[config.mk]
export PLATFORM = asap7
export DESIGN_NAME = mem_wide_narrow_sched
export DESIGN_NICKNAME = d
export VERILOG_FILES = /design/src/rtl/mem_sched_pkg.sv /design/src/rtl/mem_sched_sat_ctr.sv /design/src/rtl/mem_wide_narrow_sched.sv
export SDC_FILE = /design/constraint.sdc
export NUM_CORES = 1
export LEC_CHECK = 0
export BUFFER_PORTS_ARGS = -buffer_cell BUFx2_ASAP7_75t_R
export CORE_MARGIN = 1
export CORE_UTILIZATION = 35
export CORNER = BC
export CTS_BUF_LIST = BUFx8_ASAP7_75t_R BUFx16f_ASAP7_75t_R
export DETAILED_ROUTE_END_ITERATION = 8
export SYNTH_ARGS = -nofsm -noshare
export SYNTH_HDL_FRONTEND = slang
export SYNTH_SLANG_ARGS = --single-unit
[constraint.sdc]
# times in ps, capacitances in fF
create_clock -name clk_i -period 290 [get_ports clk_i]
set_clock_uncertainty 15 [all_clocks]
set_input_delay 29 -clock clk_i [delete_from_list [all_inputs] [get_ports clk_i]]
set_output_delay 29 -clock clk_i [all_outputs]
set_load 2 [all_outputs]
[src/rtl/mem_sched_pkg.sv]
// Shared types for the wide/narrow starvation-avoidance scheduler.
// Owner encoding is visible on the top-level owner_o port.
package mem_sched_pkg;

  localparam int DefCntWidth = 8;

  typedef enum logic [1:0] {
    OwnNarrow = 2'd0,
    OwnWide   = 2'd1,
    OwnExt    = 2'd2
  } owner_e;

  typedef enum logic {
    Open      = 1'b0,
    NarrowWin = 1'b1
  } sched_state_e;

endpackage

[src/rtl/mem_sched_sat_ctr.sv]
// Saturating up-counter with clear, load and enable; clr > load > en.
// Latency: value updates on the next clk_i edge. No backpressure.
// Holds at all-ones rather than wrapping.
module mem_sched_sat_ctr #(
  parameter int Width = 8
) (
  input  logic             clk_i,
  input  logic             rst_i,
  input  logic             clr_i,
  input  logic             en_i,
  input  logic             load_i,
  input  logic [Width-1:0] load_val_i,
  output logic [Width-1:0] cnt_o
);

  always_ff @(posedge clk_i) begin
    if (rst_i) begin
      cnt_o <= '0;
    end else if (clr_i) begin
      cnt_o <= '0;
    end else if (load_i) begin
      cnt_o <= load_val_i;
    end else if (en_i && (cnt_o != '1)) begin
      cnt_o <= cnt_o + 1'b1;
    end
  end

endmodule

[src/rtl/mem_wide_narrow_sched.sv]
// Gates wide/ext valids ahead of the wide/narrow mux so narrow ports get windows and ext gets boosted.
// Latency: 0 (valid gating is combinational from registered state). Backpressure: ready passes through, masked by gated valid.
// Optional stats ports when MEM_WIDE_NARROW_SCHED_STATS_EN is defined.
module mem_wide_narrow_sched
  import mem_sched_pkg::*;
#(
  parameter int NrPorts      = 4,
  parameter int MaxWideRun   = 16,
  parameter int NarrowWindow = 4,
  parameter int MaxExtWait   = 8,
  parameter int CntWidth     = DefCntWidth
) (
  input  logic               clk_i,
  input  logic               rst_i,
  input  logic               wide_valid_i,
  output logic               wide_ready_o,
  output logic               wide_valid_o,
  input  logic               wide_ready_i,
  input  logic               ext_valid_i,
  output logic               ext_ready_o,
  output logic               ext_valid_o,
  input  logic               ext_ready_i,
  input  logic [NrPorts-1:0] narrow_valid_i,
  output owner_e             owner_o
`ifdef MEM_WIDE_NARROW_SCHED_STATS_EN
  ,
  output logic [31:0]        stat_throttle_o,
  output logic [31:0]        stat_boost_o
`endif
);

  localparam logic [CntWidth-1:0] RunLast  = CntWidth'(MaxWideRun - 1);
  localparam logic [CntWidth-1:0] WinLast  = CntWidth'(NarrowWindow - 1);
  localparam logic [CntWidth-1:0] WaitLast = CntWidth'(MaxExtWait - 1);
  localparam logic [CntWidth-1:0] WinLen   = CntWidth'(NarrowWindow);

  sched_state_e        state;
  logic                boost;
  logic [CntWidth-1:0] run_cnt, win_cnt, wait_cnt;
  logic                in_win, mask_wide, mask_ext, narrow_pend;
  logic                wide_beat, ext_beat, beat, wait_inc;
  logic                enter_win, exit_win, boost_set;

  assign in_win       = (state == NarrowWin);
  assign mask_wide    = in_win | (boost & ext_valid_i);
  assign mask_ext     = in_win;
  assign wide_valid_o = wide_valid_i & ~mask_wide;
  assign ext_valid_o  = ext_valid_i & ~mask_ext;
  assign wide_ready_o = wide_ready_i & wide_valid_o;
  assign ext_ready_o  = ext_ready_i & ext_valid_o;

  assign narrow_pend = |narrow_valid_i;
  assign wide_beat   = wide_valid_o & wide_ready_i;
  assign ext_beat    = ext_valid_o & ext_ready_i;
  assign beat        = wide_beat | ext_beat;
  // Both valids are masked in the window, so wait_inc and ext_beat are 0 there: boost/wait freeze.
  assign wait_inc    = ext_valid_i & wide_valid_o;

  assign enter_win = (MaxWideRun != 0) && !in_win && beat && narrow_pend && (run_cnt == RunLast);
  assign exit_win  = in_win && (!narrow_pend || (win_cnt == WinLast));
  assign boost_set = (MaxExtWait != 0) && !in_win && wait_inc && (wait_cnt == WaitLast);

  always_comb begin
    owner_o = OwnNarrow;
    if (wide_beat)     owner_o = OwnWide;
    else if (ext_beat) owner_o = OwnExt;
  end

  always_ff @(posedge clk_i) begin
    if (rst_i) begin
      state <= Open;
      boost <= 1'b0;
    end else begin
      case (state)
        Open:      if (enter_win) state <= NarrowWin;
        NarrowWin: if (exit_win)  state <= Open;
        default:   state <= Open;
      endcase
      if (ext_beat)       boost <= 1'b0;
      else if (boost_set) boost <= 1'b1;
    end
  end

  // run_cnt has no beats inside the window, so it reads 0 on every exit.
  mem_sched_sat_ctr #(.Width(CntWidth)) u_run_cnt (
    .clk_i      (clk_i),
    .rst_i      (rst_i),
    .clr_i      (!(beat && narrow_pend)),
    .en_i       (beat && narrow_pend),
    .load_i     (1'b0),
    .load_val_i ('0),
    .cnt_o      (run_cnt)
  );

  mem_sched_sat_ctr #(.Width(CntWidth)) u_win_cnt (
    .clk_i      (clk_i),
    .rst_i      (rst_i),
    .clr_i      (!in_win),
    .en_i       (in_win),
    .load_i     (1'b0),
    .load_val_i ('0),
    .cnt_o      (win_cnt)
  );

  mem_sched_sat_ctr #(.Width(CntWidth)) u_wait_cnt (
    .clk_i      (clk_i),
    .rst_i      (rst_i),
    .clr_i      (!in_win && (ext_beat || !ext_valid_i)),
    .en_i       (wait_inc),
    .load_i     (1'b0),
    .load_val_i ('0),
    .cnt_o      (wait_cnt)
  );

`ifdef MEM_WIDE_NARROW_SCHED_STATS_EN
  mem_sched_sat_ctr #(.Width(32)) u_stat_throttle (
    .clk_i      (clk_i),
    .rst_i      (rst_i),
    .clr_i      (1'b0),
    .en_i       (enter_win),
    .load_i     (1'b0),
    .load_val_i ('0),
    .cnt_o      (stat_throttle_o)
  );

  mem_sched_sat_ctr #(.Width(32)) u_stat_boost (
    .clk_i      (clk_i),
    .rst_i      (rst_i),
    .clr_i      (1'b0),
    .en_i       (boost && ext_beat),
    .load_i     (1'b0),
    .load_val_i ('0),
    .cnt_o      (stat_boost_o)
  );
`endif

`ifndef SYNTHESIS
  a_wide_grant: assert property (@(posedge clk_i) disable iff (rst_i)
    wide_valid_o |-> wide_ready_i);
  a_no_wide_in_win: assert property (@(posedge clk_i) disable iff (rst_i)
    !(wide_valid_o && in_win));
  a_win_len: assert property (@(posedge clk_i) disable iff (rst_i)
    in_win |-> (win_cnt < WinLen));
`endif

endmodule

### Word-level counts from Yosys, hierarchy flattened

Cells that the tools add are included.

* bitwise logic cells: 11
* multipliers: 0
* div/mod/pow operators: 0
* multiplexer cells: 5
* order comparisons: 0
* eq/ne operators: 6
* shifts and indexed selects: 0
* reductions and logical operators: 21
* add/subtract/negate cells: 3

Operator list (number)
* $add 8x1->8 const B: 3
* $ne 8x8->1 const B: 3
* $logic_and 1x1->1: 11
* $eq 8x2->1 const B: 1
* $eq 8x3->1 const B: 1
* $eq 8x4->1 const B: 1
* $reduce_or 2->1: 4
* $and 1x1->1: 6
* $mux 2: 2
* $reduce_or 4->1: 1
* $logic_not 1->1: 3
* $not 1->1: 3
* $logic_or 1x1->1: 2
* $mux 1: 2
* $or 1x1->1: 2
* $pmux 1 s2: 1

* memories kept: 0
* RAM bits: 0
* bits in latches: 0
* memory bits (read-only): 0
* register bits after elaboration: 26
* output and inout bits: 6

### Logic depth before layout (Yosys ltp)

Gate-level depths: netlist of run 1.

* word-level depth: 11
* depth in mapped cells: 6
* depth with buffers taken out: 4

### Modules after synthesis

A second synthesis of run 1 with hierarchy kept.

* cells, all modules: 243
* area, all modules: 26.973 um^2

By module, submodules not included
* mem_sched_sat_ctr: cells each 68, area each 7.771 um^2, sequential area each 2.333 um^2, instances 3
* mem_wide_narrow_sched: cells each 39, area each 3.660 um^2, sequential area each 0.583 um^2, instances 1

### Least setup slack after synthesis of run 1

Ideal clock, no wire load.

* kind: register to register
* from: reg u_wait_cnt.cnt_o[4]
* to: reg u_wait_cnt.cnt_o[1]
* stages on the path, launching flop included: 6
* period minus slack after synthesis: 193.2 ps
* required time: 259.8 ps
* buffers on the path: 1
* arrival time: 163.0 ps
* setup slack: 96.8 ps
* path through: DFFHQNx1 > OR5x2 > OR4x1 > BUFx6f > NAND2x1 > AND3x2

* word-level cells in the longest chain between the ends: 2

RTL lines
* start, declared: RTL line mem_sched_sat_ctr.sv:13 `output logic [Width-1:0] cnt_o`
* start signal, assigned: RTL line mem_sched_sat_ctr.sv:22 `cnt_o <= load_val_i;`
* start signal, assigned: RTL line mem_sched_sat_ctr.sv:24 `cnt_o <= cnt_o + 1'b1;`
* $ne 8x8->1: RTL line mem_sched_sat_ctr.sv:23 `end else if (en_i && (cnt_o != '1)) begin`
* $logic_and 1x1->1: RTL line mem_sched_sat_ctr.sv:23

No other way between the ends.
A chain may end at the register's enable or synchronous reset.

### Worst setup path after layout of run 1

* from: reg state, in the netlist in_win
* to: out owner_o[1]

* word-level cells in the longest chain between the ends: 5
* elaborated cells between the ends (all ways): 9
* those cells by class: mux (2); bitwise (7)

RTL lines
* start, declared: RTL line mem_wide_narrow_sched.sv:37 `sched_state_e state;`
* start signal, assigned: RTL line mem_wide_narrow_sched.sv:71 `state <= Open;`
* start signal, assigned: RTL line mem_wide_narrow_sched.sv:75 `Open: if (enter_win) state <= NarrowWin;`
* start signal, assigned: RTL line mem_wide_narrow_sched.sv:76 `NarrowWin: if (exit_win) state <= Open;`
* $not 1->1 (no source line) or $or 1x1->1 (tied branches)
* $and 1x1->1 or $not 1->1 (tied branches): RTL line mem_wide_narrow_sched.sv:48, mem_wide_narrow_sched.sv:47
* $and 1x1->1, on equally long branches: RTL line mem_wide_narrow_sched.sv:54, mem_wide_narrow_sched.sv:47
* $mux 2 or $and 1x1->1 (tied branches): RTL line mem_wide_narrow_sched.sv:66, mem_wide_narrow_sched.sv:53
* $mux 2 *: RTL line mem_wide_narrow_sched.sv:65 `if (wide_beat) owner_o = OwnWide;`
* end, declared: RTL line mem_wide_narrow_sched.sv:24 `output owner_e owner_o`

Every way passes the cells marked *; elsewhere a longest branch is shown, timed or not.

==> summary.txt, run 1 <==
Power
  – Max IR drop VDD: 2.61 mV
  – PwrDens: 11,200 mW/mm^2
  – Pleak: 13.1 nW

Synth
  – Syn Inst Count: 158
  – Most common cell in the netlist: DFFHQNx1
  – Most used DFF post-synth: DFFHQNx1
  – Post-synth top area cell: DFFHQNx1
  – Ranking of synthesized cells by area: DFFHQNx1 39%, OA211x2 6.0%, INVx1 5.6%
  – Share of the synthesized area in the top cell type: 39.0%
  – Synth cell types: 25
  – Fraction of registers with async set/reset: 0%
  – Post-Syn Nets: 168
  – Average footprint of a synthesized cell: 0.123 sq um
  – Register area share after synthesis: 39.0%
  – Mapped Area: 19.5 sq um
  – Number of synthesized register bits: 26
  – Synth top cells by count: 26 x DFFHQNx1, 25 x INVx1, 12 x AND3x1
  – Warnings, synthesis: 1

Detailed routing
  – DRT antenna net count: 0
  – M4 WL: 26 microns
  – Via count: 1,402
  – Wire per inst: 1.45 microns
  – TritonRoute pass-1 iters: 3
  – Iter 0 DRT Violations: 38
  – M3 WL: 158 microns
  – DR vias/cell: 6.23
  – Uppermost routed layer: M5
  – DRC Markers: 0
  – Routed WL: 326 microns
  – WL M2: 127 microns

CTS
  – TritonCTS Sinks: 26
  – Root Buffer: BUFx8
  – Post-CTS Hold Buffers: 0
  – Postcts setup bufs: 0
  – Clock insertion delay at the later pin of the skew report: 35 ps
  – CTS resizes: 0
  – Reg clk slew, reported paths: 14 ps
  – Clk buf depth: 2
  – H-tree Lvls: 1
  – CTS Buf Count: 3
  – TritonCTS clock tree: done

Placed design
  – Worst slack at placement: 79.6 ps
  – Post-placement cell count: 221
  – Port buffer count: 15
  – DP Wirelength: 254 microns
  – Routability Congestion: 0.548

Worst setup path
  – Worst r2r dst: u_wait_cnt.cnt_o[1]$_SDFFE_PP0P_
  – Startpoint types: flip-flop
  – Worst path slowest cell: DFFHQNx1
  – FF-to-FF Start: u_wait_cnt.cnt_o[4]$_SDFFE_PP0P_
  – Worst Path Required: 246 ps
  – Worst R2R Setup Slack: 83 ps
  – CP endpoint kind: output pin
  – CP arrival: 176 ps
  – CP Class: flip-flop to output pin
  – Critical Path Max Stage Delay: 57 ps
  – Worst-path maximum fanout: 10
  – CP Launch Point: in_win$_SDFF_PP0_
  – Critical Path Sink: owner_o[1]
  – CP cell instances: OA211x2 > NAND2x1 > AND2x2 > BUFx2
  – Worst R2R Path Depth: 4

Die
  – Initial core utilization: 36.1%
  – Die X: 9.45 microns
  – Ports: 16
  – Die Y: 9.45 microns
  – Core area: 53.9 sq um
  – Std-Cell Rows: 27
  – Die footprint: 89.4 sq um

Timing
  – RSZ-0062 raised after global routing: no
  – Max-slew violation count: 0
  – Maximum clock frequency: 4540 MHz
  – Setup Viol. Count Final: 0
  – Setup TNS: 0 ps
  – Hold Vio Cnt, Final: 0
  – Slew headroom: 81.7%
  – Period utilization: 76.0%
  – Worst Max-Slew Pin Slew: 58.6 ps
  – Min cycle time layout: 220 ps
  – Final setup margin: 69.6 ps

Run
  – Max Cap Viol: 0

Cells and area
  – Register Area: 7.58 sq um
  – Fin nets: 182
  – Multi-input gate area: 10.2 sq um
  – Layout cell share with drive strength beyond 1: 30.4%
  – Layout overhead on the synthesized area: 13.8%
  – Filler cells: 270
  – Ant diodes: 0
  – Non-filler cells, final: 225

Outcome
  – Status: completed

Global route
  – Congestion Overflow GR: 0
  – Total Routing Usage GR: 4.65%
  – Largest net degree at the start of global routing: 16
  – Global-route wire length before repair: 532 microns
  – Number of global-route vias before repair: 1,302

Min path
  – Hold crit path type: primary input to flip-flop
## sequential cells by signal, summed over array words and instances (netlist names)
register	cells
u_run_cnt.cnt_o	8
u_wait_cnt.cnt_o	8
u_win_cnt.cnt_o	8
boost	1
in_win	1
## layout by cell type (no fill, tap or decap), drive strengths merged
cell type   n
AND2        8
AND3       15
AND4        5
AND5        2
AO21        4
AO32        1
AOI21       2
AOI211      2
BUF        18
DFFHQN     26
INV        26
NAND2      11
NOR2        8
OA21        7
OA211      10
OAI21       4
OR2         1
OR3         8
OR4         6
OR5         5
XNOR2       2
## logic make-up after synthesis
family / synth area share [%]
xor gates and xnor gates: 1.65
buffers and inverters: 8.62
AOI/OAI and AO/OA: 17.5
and+or+nand+nor: 33.3
DFF: 39.0
## layout make-up
class	count	area share, %
Multi-Input combinational cell	101	46.0
Clock inverter	1	0.329
Sequential cell	26	34.3
Tap cell	54	7.11
Timing Repair Buffer	15	4.94
Inverter	25	4.94
Clock buffer	3	2.37
## critical path, delay by kind of cell, from the launching register on
family	cells	cell delay (ps)
flops	1	57
compound gates	1	43
simple gates	2	26
buf+inv	1	14
## power breakdown
part,leakage [nW],switching (mW),internal [mW]
combinational,8.33,0.00817,0.00802
clock,0.506,0.0449,0.0490
sequential,4.29,0.00108,0.136
total,13.1,0.0542,0.193
## per-stage QoR
step / power (mW) / cell area (sq um) / util, % / hold WS, ps
2_1_floorplan: 0.152 / 19.4 / - / 21.1
3_3_place_gp: 0.158 / 21.5 / 39.9 / 29.2
3_5_place_dp: 0.158 / 21.5 / 39.9 / 29.7
4_1_cts: 0.249 / 22.1 / 41.0 / 4.04
5_1_grt: 0.253 / 22.1 / 41.0 / 4.58
6_report: 0.247 / 22.1 / 41.0 / 4.37
## layer usage
layer | vias to the layer above | GRT usage (%)
M7 | - | 0
M6 | 0 | 0
M5 | 0 | 2.13
M4 | 14 | 1.62
M3 | 72 | 9.06
M2 | 738 | 9.88
M1 | 578 | -
## worst min-delay path by stage
stage,startpoint,endpoint,slack [ps],cells after the start
2_1_floorplan,rst_i,boost$_SDFFE_PP0P_,21,2
3_3_place_gp,u_win_cnt.cnt_o[7]$_SDFFE_PP0P_,u_win_cnt.cnt_o[7]$_SDFFE_PP0P_,29,1
3_5_place_dp,u_win_cnt.cnt_o[7]$_SDFFE_PP0P_,u_win_cnt.cnt_o[7]$_SDFFE_PP0P_,30,1
4_1_cts,rst_i,boost$_SDFFE_PP0P_,4,3
5_1_grt,rst_i,boost$_SDFFE_PP0P_,5,3
6_report,rst_i,boost$_SDFFE_PP0P_,4,3
Note: power is estimated with default switching activity, not from simulation.
==> run 2: changes to the inputs <==
- ABC_AREA: unset -> 1
- clock period: 290 -> 181 ps (I/O delays scaled with it)
==> run 2 against run 1 <==
Largest cell class unchanged. Largest power group unchanged. Clock power rose by 62%. Setup slack got worse by 72 ps. Synthesized cell count increased by 20%. Utilization increased by 7.3 points. Wire length grew 18%. Cell count increased by 34%. Critical path depth up 1. Total power is 74% higher. The flow now finishes with violations (setup timing). Sequential share of layout area decreased by 9.5 points. Final area grew 39%. Sequential power rose by 59%. Register-to-register slack lost 84 ps.
==> summary.txt, run 2 <==
CTS
  – TritonCTS Sinks: 26 (unchanged)
  – TritonCTS clock tree: done
  – Reg clk slew, reported paths: 15 ps (about the same)
  – Clock insertion delay at the later pin of the skew report: 36 ps (about the same)
  – CTS Buf Count: 3 (unchanged)
  – H-tree Lvls: 1 (unchanged)
  – Clk buf depth: 2 (unchanged)
  – Root Buffer: BUFx8

Cells and area
  – Fin nets: 255 (+40%)
  – Fin area: 30.7 sq um (+39%)
  – Most common cell after layout, fill and taps aside: BUFx3
  – Layout cell share with drive strength beyond 1: 41.0% (+11 points)
  – Largest regs: u_run_cnt.cnt_o: 8 flops, u_wait_cnt.cnt_o: 8 flops, u_win_cnt.cnt_o: 8 flops
  – Layout overhead on the synthesized area: 31.1%
  – Ant diodes: 0 (unchanged)
  – Most frequent cells in the layout: 34 x BUFx3, 28 x INVx1, 25 x DFFHQNx1

Timing
  – Min cycle time layout: 183 ps
  – Slew headroom: 88.6% (+6.9 points)
  – Final setup margin: -2.49 ps (-72.1 ps)
  – Setup Viol. Count Final: 4 (+4)
  – Maximum clock frequency: 5450 MHz
  – Max-slew violation count: 0 (unchanged)
  – Period utilization: 101%
  – Worst Max-Slew Pin Slew: 36.5 ps (-22.0 ps)
  – RSZ-0062 raised after global routing: yes
  – Hold Vio Cnt, Final: 0 (unchanged)

Synth
  – Most used DFF post-synth: DFFHQNx1
  – Syn Inst Count: 190 (+20%)
  – Post-synth top area cell: DFFHQNx1
  – Synth cell types: 25 (unchanged)
  – Most common cell in the netlist: INVx1
  – Post-Syn Nets: 200 (+19%)
  – Register area share after synthesis: 32.4% (-6.6 points)
  – Warnings, synthesis: 1 (unchanged)
  – Average footprint of a synthesized cell: 0.123 sq um (about the same)
  – Fraction of registers with async set/reset: 0% (unchanged)
  – Number of synthesized register bits: 26 (unchanged)
  – Mapped Area: 23.4 sq um (+20%)
  – Share of the synthesized area in the top cell type: 32.4% (-6.6 points)
  – Synth top cells by count: 31 x INVx1, 26 x DFFHQNx1, 26 x NAND2x1
  – Ranking of synthesized cells by area: DFFHQNx1 32%, NAND2x1 9.7%, AOI21x1 9.5%

Placed design
  – Port buffer count: 15 (unchanged)
  – Area post-placement: 28.2 sq um (+31%)
  – DP Wirelength: 298 microns (+18%)
  – Routability Congestion: 0.493 (-10%)
  – Worst slack at placement: 0.742 ps (-78.8 ps)

Detailed routing
  – Wire per inst: 1.27 microns (-12%)
  – DR vias/cell: 5.37 (-14%)
  – Routed WL: 384 microns (+18%)
  – DRT antenna net count: 0 (unchanged)
  – DRC Markers: 0 (unchanged)
  – TritonRoute pass-1 iters: 2 (-1)
  – Via count: 1,621 (+16%)
  – Iter 0 DRT Violations: 1 (-97%)

Worst setup path
  – Startpoint types: flip-flop
  – Worst Path Required: 148 ps (-98 ps)
  – CP Class: flip-flop to output pin
  – Worst R2R Path Depth: 9 (+5)
  – CP arrival: 150 ps (-26 ps)
  – CP endpoint kind: output pin
  – Worst-path maximum fanout: 3 (-7)

Power
  – Flop pwr share: 50.9% (-4.5 points)
  – Max IR drop VDD: 5.64 mV (+120%)
  – Sw Ratio: 24.2% (+2.3 points)
  – Clock power frac: 35.4% (-2.6 points)
  – Pleak: 20.7 nW (+58%)
  – Int Pwr: 0.325 mW (+69%)
  – Switching pwr: 0.104 mW (+92%)
  – Logic pwr share: 13.7% (+7.1 points)
  – PwrDens: 14,000 mW/mm^2 (+25%)

Global route
  – Number of global-route vias before repair: 1,528 (+17%)
  – Global-route wire length before repair: 649 microns (+22%)
  – Congestion Overflow GR: 0 (unchanged)
  – Total Routing Usage GR: 4.91% (+0.26 points)
  – Largest net degree at the start of global routing: 16 (unchanged)

Die
  – Ports: 16 (unchanged)
  – Die footprint: 104 sq um (+16%)
  – Initial core utilization: 36.9% (+0.83 points)
  – Std-Cell Rows: 29 (+7.4%)
  – Die X: 10.2 microns (+7.6%)
  – Die Y: 10.2 microns (+7.6%)
  – Core area: 63.4 sq um (+18%)

Min path
  – Worst Hold Depth: 4 (+1)
  – Hold crit path type: primary input to flip-flop

Outcome
  – Status: complete, but fails checks
  – Failing checks: setup timing

Run
  – Max Cap Viol: 0 (unchanged)
run 2: worst max-delay path: stages (launching register included):
cell	delay [ps]
DFFHQNx2	50
AND3x4	25
BUFx6f	12
INVx2	6
NOR2x2	7
BUFx3	14
run 2: layout make-up:
class                   instances  area, sq um
clock buffers                   3        0.525
clock inverters                 1       0.0729
fillers                       334         32.7
inverters                      31         1.43
multi-input cells             129         14.6
flip-flops and latches         26         7.60
well taps                      58         1.69
repair buffers                 54         4.72
run 2: worst paths after layout:
path	start	endpoint	slack (ps)
hold reg to reg	u_wait_cnt.cnt_o[2]$_SDFFE_PP0P_	u_wait_cnt.cnt_o[2]$_SDFFE_PP0P_	23
hold / removal	rst_i	u_run_cnt.cnt_o[7]$_SDFFE_PP0P_	2
setup reg to reg	in_win$_SDFF_PP0_	u_wait_cnt.cnt_o[4]$_SDFFE_PP0P_	-1
setup / recovery	in_win$_SDFF_PP0_	owner_o[1]	-2
run 2: cells by family (layout without fill, tap and decap cells):
family / count (synthesis) / count (layout) / synth area share, %
simple gates: 76 / 76 / 32.1
compound gates: 43 / 43 / 20.9
buf+inv: 35 / 89 / 7.73
flops: 26 / 26 / 32.4
xor+xnor: 10 / 10 / 6.85
run 2: repair_timing:
action	in CTS	in global routing
hold endpoints to repair	10	0
setup buffers	5	8
pin swaps	5	7
endpoints found under the setup margin	3	18
gates resized for setup	10	2
hold buffers	2	0
run 2: power by group through the flow:
stage	registers (mW)	clock network, mW	logic, mW
2_1_floorplan	0.226	0	0.0316
3_3_place_gp	0.226	0	0.0473
3_5_place_dp	0.226	0	0.0474
4_1_cts	0.218	0.155	0.0556
5_1_grt	0.218	0.159	0.0612
6_report	0.218	0.152	0.0589
run 2: metal layers:
metal | GRT usage, % | routed length (microns) | vias up
M7 | 0 | 0 | -
M6 | 0 | 0 | 0
M5 | 1.18 | 9 | 0
M4 | 1.81 | 24 | 11
M3 | 10.2 | 192 | 53
M2 | 10.5 | 157 | 852
M1 | - | - | 705
run 2: per-stage QoR:
step                      util (%)  power (mW)  TNS (ps)  instances  hold WS [ps]
after global routing          48.4       0.438     -53.7        302          3.21
after detailed placement      44.5       0.273         0        283          16.7
after CTS                     47.1       0.429     -18.6        294          2.69
after floorplan                  -       0.258      -141        190         -1.64
after global placement        44.5       0.273         0        283          16.6
final                         48.4       0.429     -5.37        302          2.49
==> run 3: changes to the inputs <==
- CORE_UTILIZATION: 35 -> 48
- PLACE_DENSITY: unset -> 0.71
==> run 3 against run 2 <==
The flow still finishes with violations (setup timing). Largest cell class unchanged. Non-clock buffer count down 13. Count of clock-buffer cells in the layout stayed put. Die area is 22% lower. Cell count shrank 7.0%.
==> summary.txt, run 3 (synthesized netlist as in run 2, its figures left out) <==
Cells and area
  – Layout overhead on the synthesized area: 23.6%
  – Most common cell after layout, fill and taps aside: INVx1
  – Most frequent cells in the layout: 29 x INVx1, 25 x DFFHQNx1, 24 x NAND2x1
  – Fin nets: 242 (-5.1%)
  – Layout cell share with drive strength beyond 1: 36.8% (-4.2 points)
  – Ant diodes: 0 (unchanged)
  – Largest regs: u_run_cnt.cnt_o: 8 flops, u_wait_cnt.cnt_o: 8 flops, u_win_cnt.cnt_o: 8 flops
  – Core Util, Final: 62.0% (+14 points)

CTS
  – TritonCTS Sinks: 26 (unchanged)
  – TritonCTS clock tree: done
  – Root Buffer: BUFx8
  – CTS Buf Count: 3 (unchanged)
  – Clk buf depth: 2 (unchanged)
  – Reg clk slew, reported paths: 16 ps (about the same)
  – H-tree Lvls: 1 (unchanged)
  – Clock insertion delay at the later pin of the skew report: 37 ps (about the same)

Detailed routing
  – Via count: 1,572 (-3.0%)
  – M3 WL: 205 microns (+6.8%)
  – DRC Markers: 0 (unchanged)
  – Routed WL: 388 microns (+1.0%)
  – Wire per inst: 1.38 microns (+8.6%)
  – TritonRoute pass-1 iters: 2 (unchanged)
  – WL M2: 149 microns (-5.1%)
  – DR vias/cell: 5.59 (+4.2%)
  – M4 WL: 25 microns (+4.2%)
  – DRT antenna net count: 0 (unchanged)
  – Iter 0 DRT Violations: 16 (+15)

Timing
  – Setup Viol. Count Final: 2 (-2)
  – Hold Vio Cnt, Final: 0 (unchanged)
  – Worst Max-Slew Pin Slew: 39.4 ps (+2.86 ps)
  – Slew headroom: 87.7% (-0.89 points)
  – Period utilization: 101% (-0.50 points)
  – Setup TNS: -2.73 ps (+2.64 ps)
  – Max-slew violation count: 0 (unchanged)
  – Min cycle time layout: 183 ps (-0.904 ps)
  – Maximum clock frequency: 5480 MHz (+0.49%)
  – Final setup margin: -1.59 ps (+0.904 ps)
  – RSZ-0062 raised after global routing: yes

Global route
  – Global-route wire length before repair: 676 microns (+4.2%)
  – Largest net degree at the start of global routing: 16 (unchanged)
  – Number of global-route vias before repair: 1,617 (+5.8%)
  – Congestion Overflow GR: 0 (unchanged)
  – Total Routing Usage GR: 6.68% (+1.8 points)

Outcome
  – Status: complete, but fails checks
  – Failing checks: setup timing

Worst setup path
  – Critical Path Sink: u_run_cnt.cnt_o[2]$_SDFFE_PP0P_
  – Worst Path Required: 192 ps (+44 ps)
  – Worst-path maximum fanout: 7 (+4)
  – CP Class: flip-flop to flip-flop
  – Worst r2r dst: u_run_cnt.cnt_o[2]$_SDFFE_PP0P_
  – FF-to-FF Start: u_run_cnt.cnt_o[1]$_SDFFE_PP0P_
  – CP arrival: 194 ps (+43 ps)
  – CP Launch Point: u_run_cnt.cnt_o[1]$_SDFFE_PP0P_
  – Worst R2R Setup Slack: -2 ps (about the same)
  – Worst R2R Path Depth: 8 (-1)
  – CP endpoint kind: flip-flop
  – Startpoint types: flip-flop

Power
  – Pleak: 18.7 nW (-9.7%)
  – PwrDens: 14,500 mW/mm^2 (+3.8%)
  – Max IR drop VDD: 4.75 mV (-16%)

Run
  – Max Cap Viol: 0 (unchanged)

Die
  – Die footprint: 80.7 sq um (-22%)
  – Die X: 8.98 microns (-12%)
  – Std-Cell Rows: 25 (-14%)
  – Die Y: 8.98 microns (-12%)
  – Ports: 16 (unchanged)
  – Initial core utilization: 50.2% (+13 points)
  – Core area: 46.7 sq um (-26%)

Placed design
  – Port buffer count: 15 (unchanged)
  – DP Wirelength: 318 microns (+6.7%)
  – Routability Congestion: 0.503 (+2.0%)

Min path
  – Hold crit path type: primary input to flip-flop
  – Worst hold start: ext_valid_i
## run 3: how the worst min path moves through the flow
stage / endpoint / slack (ps) / cells past startpoint
finish: u_wait_cnt.cnt_o[1]$_SDFFE_PP0P_ / 7 / 4
global route: u_wait_cnt.cnt_o[7]$_SDFFE_PP0P_ / 8 / 4
CTS: u_run_cnt.cnt_o[7]$_SDFFE_PP0P_ / 0.0006 / 4
detailed placement: u_run_cnt.cnt_o[7]$_SDFFE_PP0P_ / 16 / 2
global placement: u_run_cnt.cnt_o[7]$_SDFFE_PP0P_ / 16 / 2
floorplan: u_run_cnt.cnt_o[7]$_SDFFE_PP0P_ / -2 / 1
## run 3: critical path, cell delays in order, from the launching register on
cell      delay, ps
DFFHQNx1         43
NOR2x1           16
NAND2x1          15
NOR2x1           13
NAND2x1          18
NOR2x2           13
NOR2x2           18
NAND2x1          11
AOI21x1           9
## run 3: cell type report
cell class | instances | area, sq um
clock buffers | 3 | 0.525
clock inverters | 1 | 0.0729
fillers | 246 | 17.7
inverters | 31 | 1.39
multi-input cells | 129 | 14.5
flip-flops and latches | 26 | 7.60
well taps | 50 | 1.46
repair buffers | 41 | 3.40
## run 3: layer usage
metal / GRT usage, % / vias to the layer above / share of wire, %
M1: - / 679 / -
M6: 0 / 0 / 0
M5: 1.76 / 0 / 2.3
M3: 14.8 / 54 / 53
M2: 13.3 / 829 / 38
M7: 0 / - / 0
M4: 2.15 / 10 / 6.4
## run 3: per-stage QoR
stage	power [mW]	instance area, sq um	worst slack, ps	instances	hold slack (ps)
after floorplan	0.258	23.7	-18.5	190	-1.64
after global placement	0.269	27.4	-1.85	269	15.6
after detailed placement	0.270	27.4	-5.86	269	15.9
after CTS	0.421	28.6	-1.06	278	0.000618
after global routing	0.431	28.9	-5.63	281	8.37
final	0.420	28.9	-1.59	281	7.12
## run 3: timing repair
item / 4_1_cts / 5_1_grt
endpoints found under the hold margin: 2 / 1
hold buffers: 2 / 1
endpoints found under the setup margin: 7 / 11
setup buffers: 3 / 2
gates cloned: 0 / 0
pin swaps: 1 / 9
resized for setup: 4 / 1
## run 3: report_power, final
part           switching, mW  internal [mW]  leakage (nW)
Clock                 0.0740         0.0786         0.506
Sequential          0.000852          0.217          4.33
Combinational         0.0273         0.0217          13.8
Total                  0.102          0.318          18.7
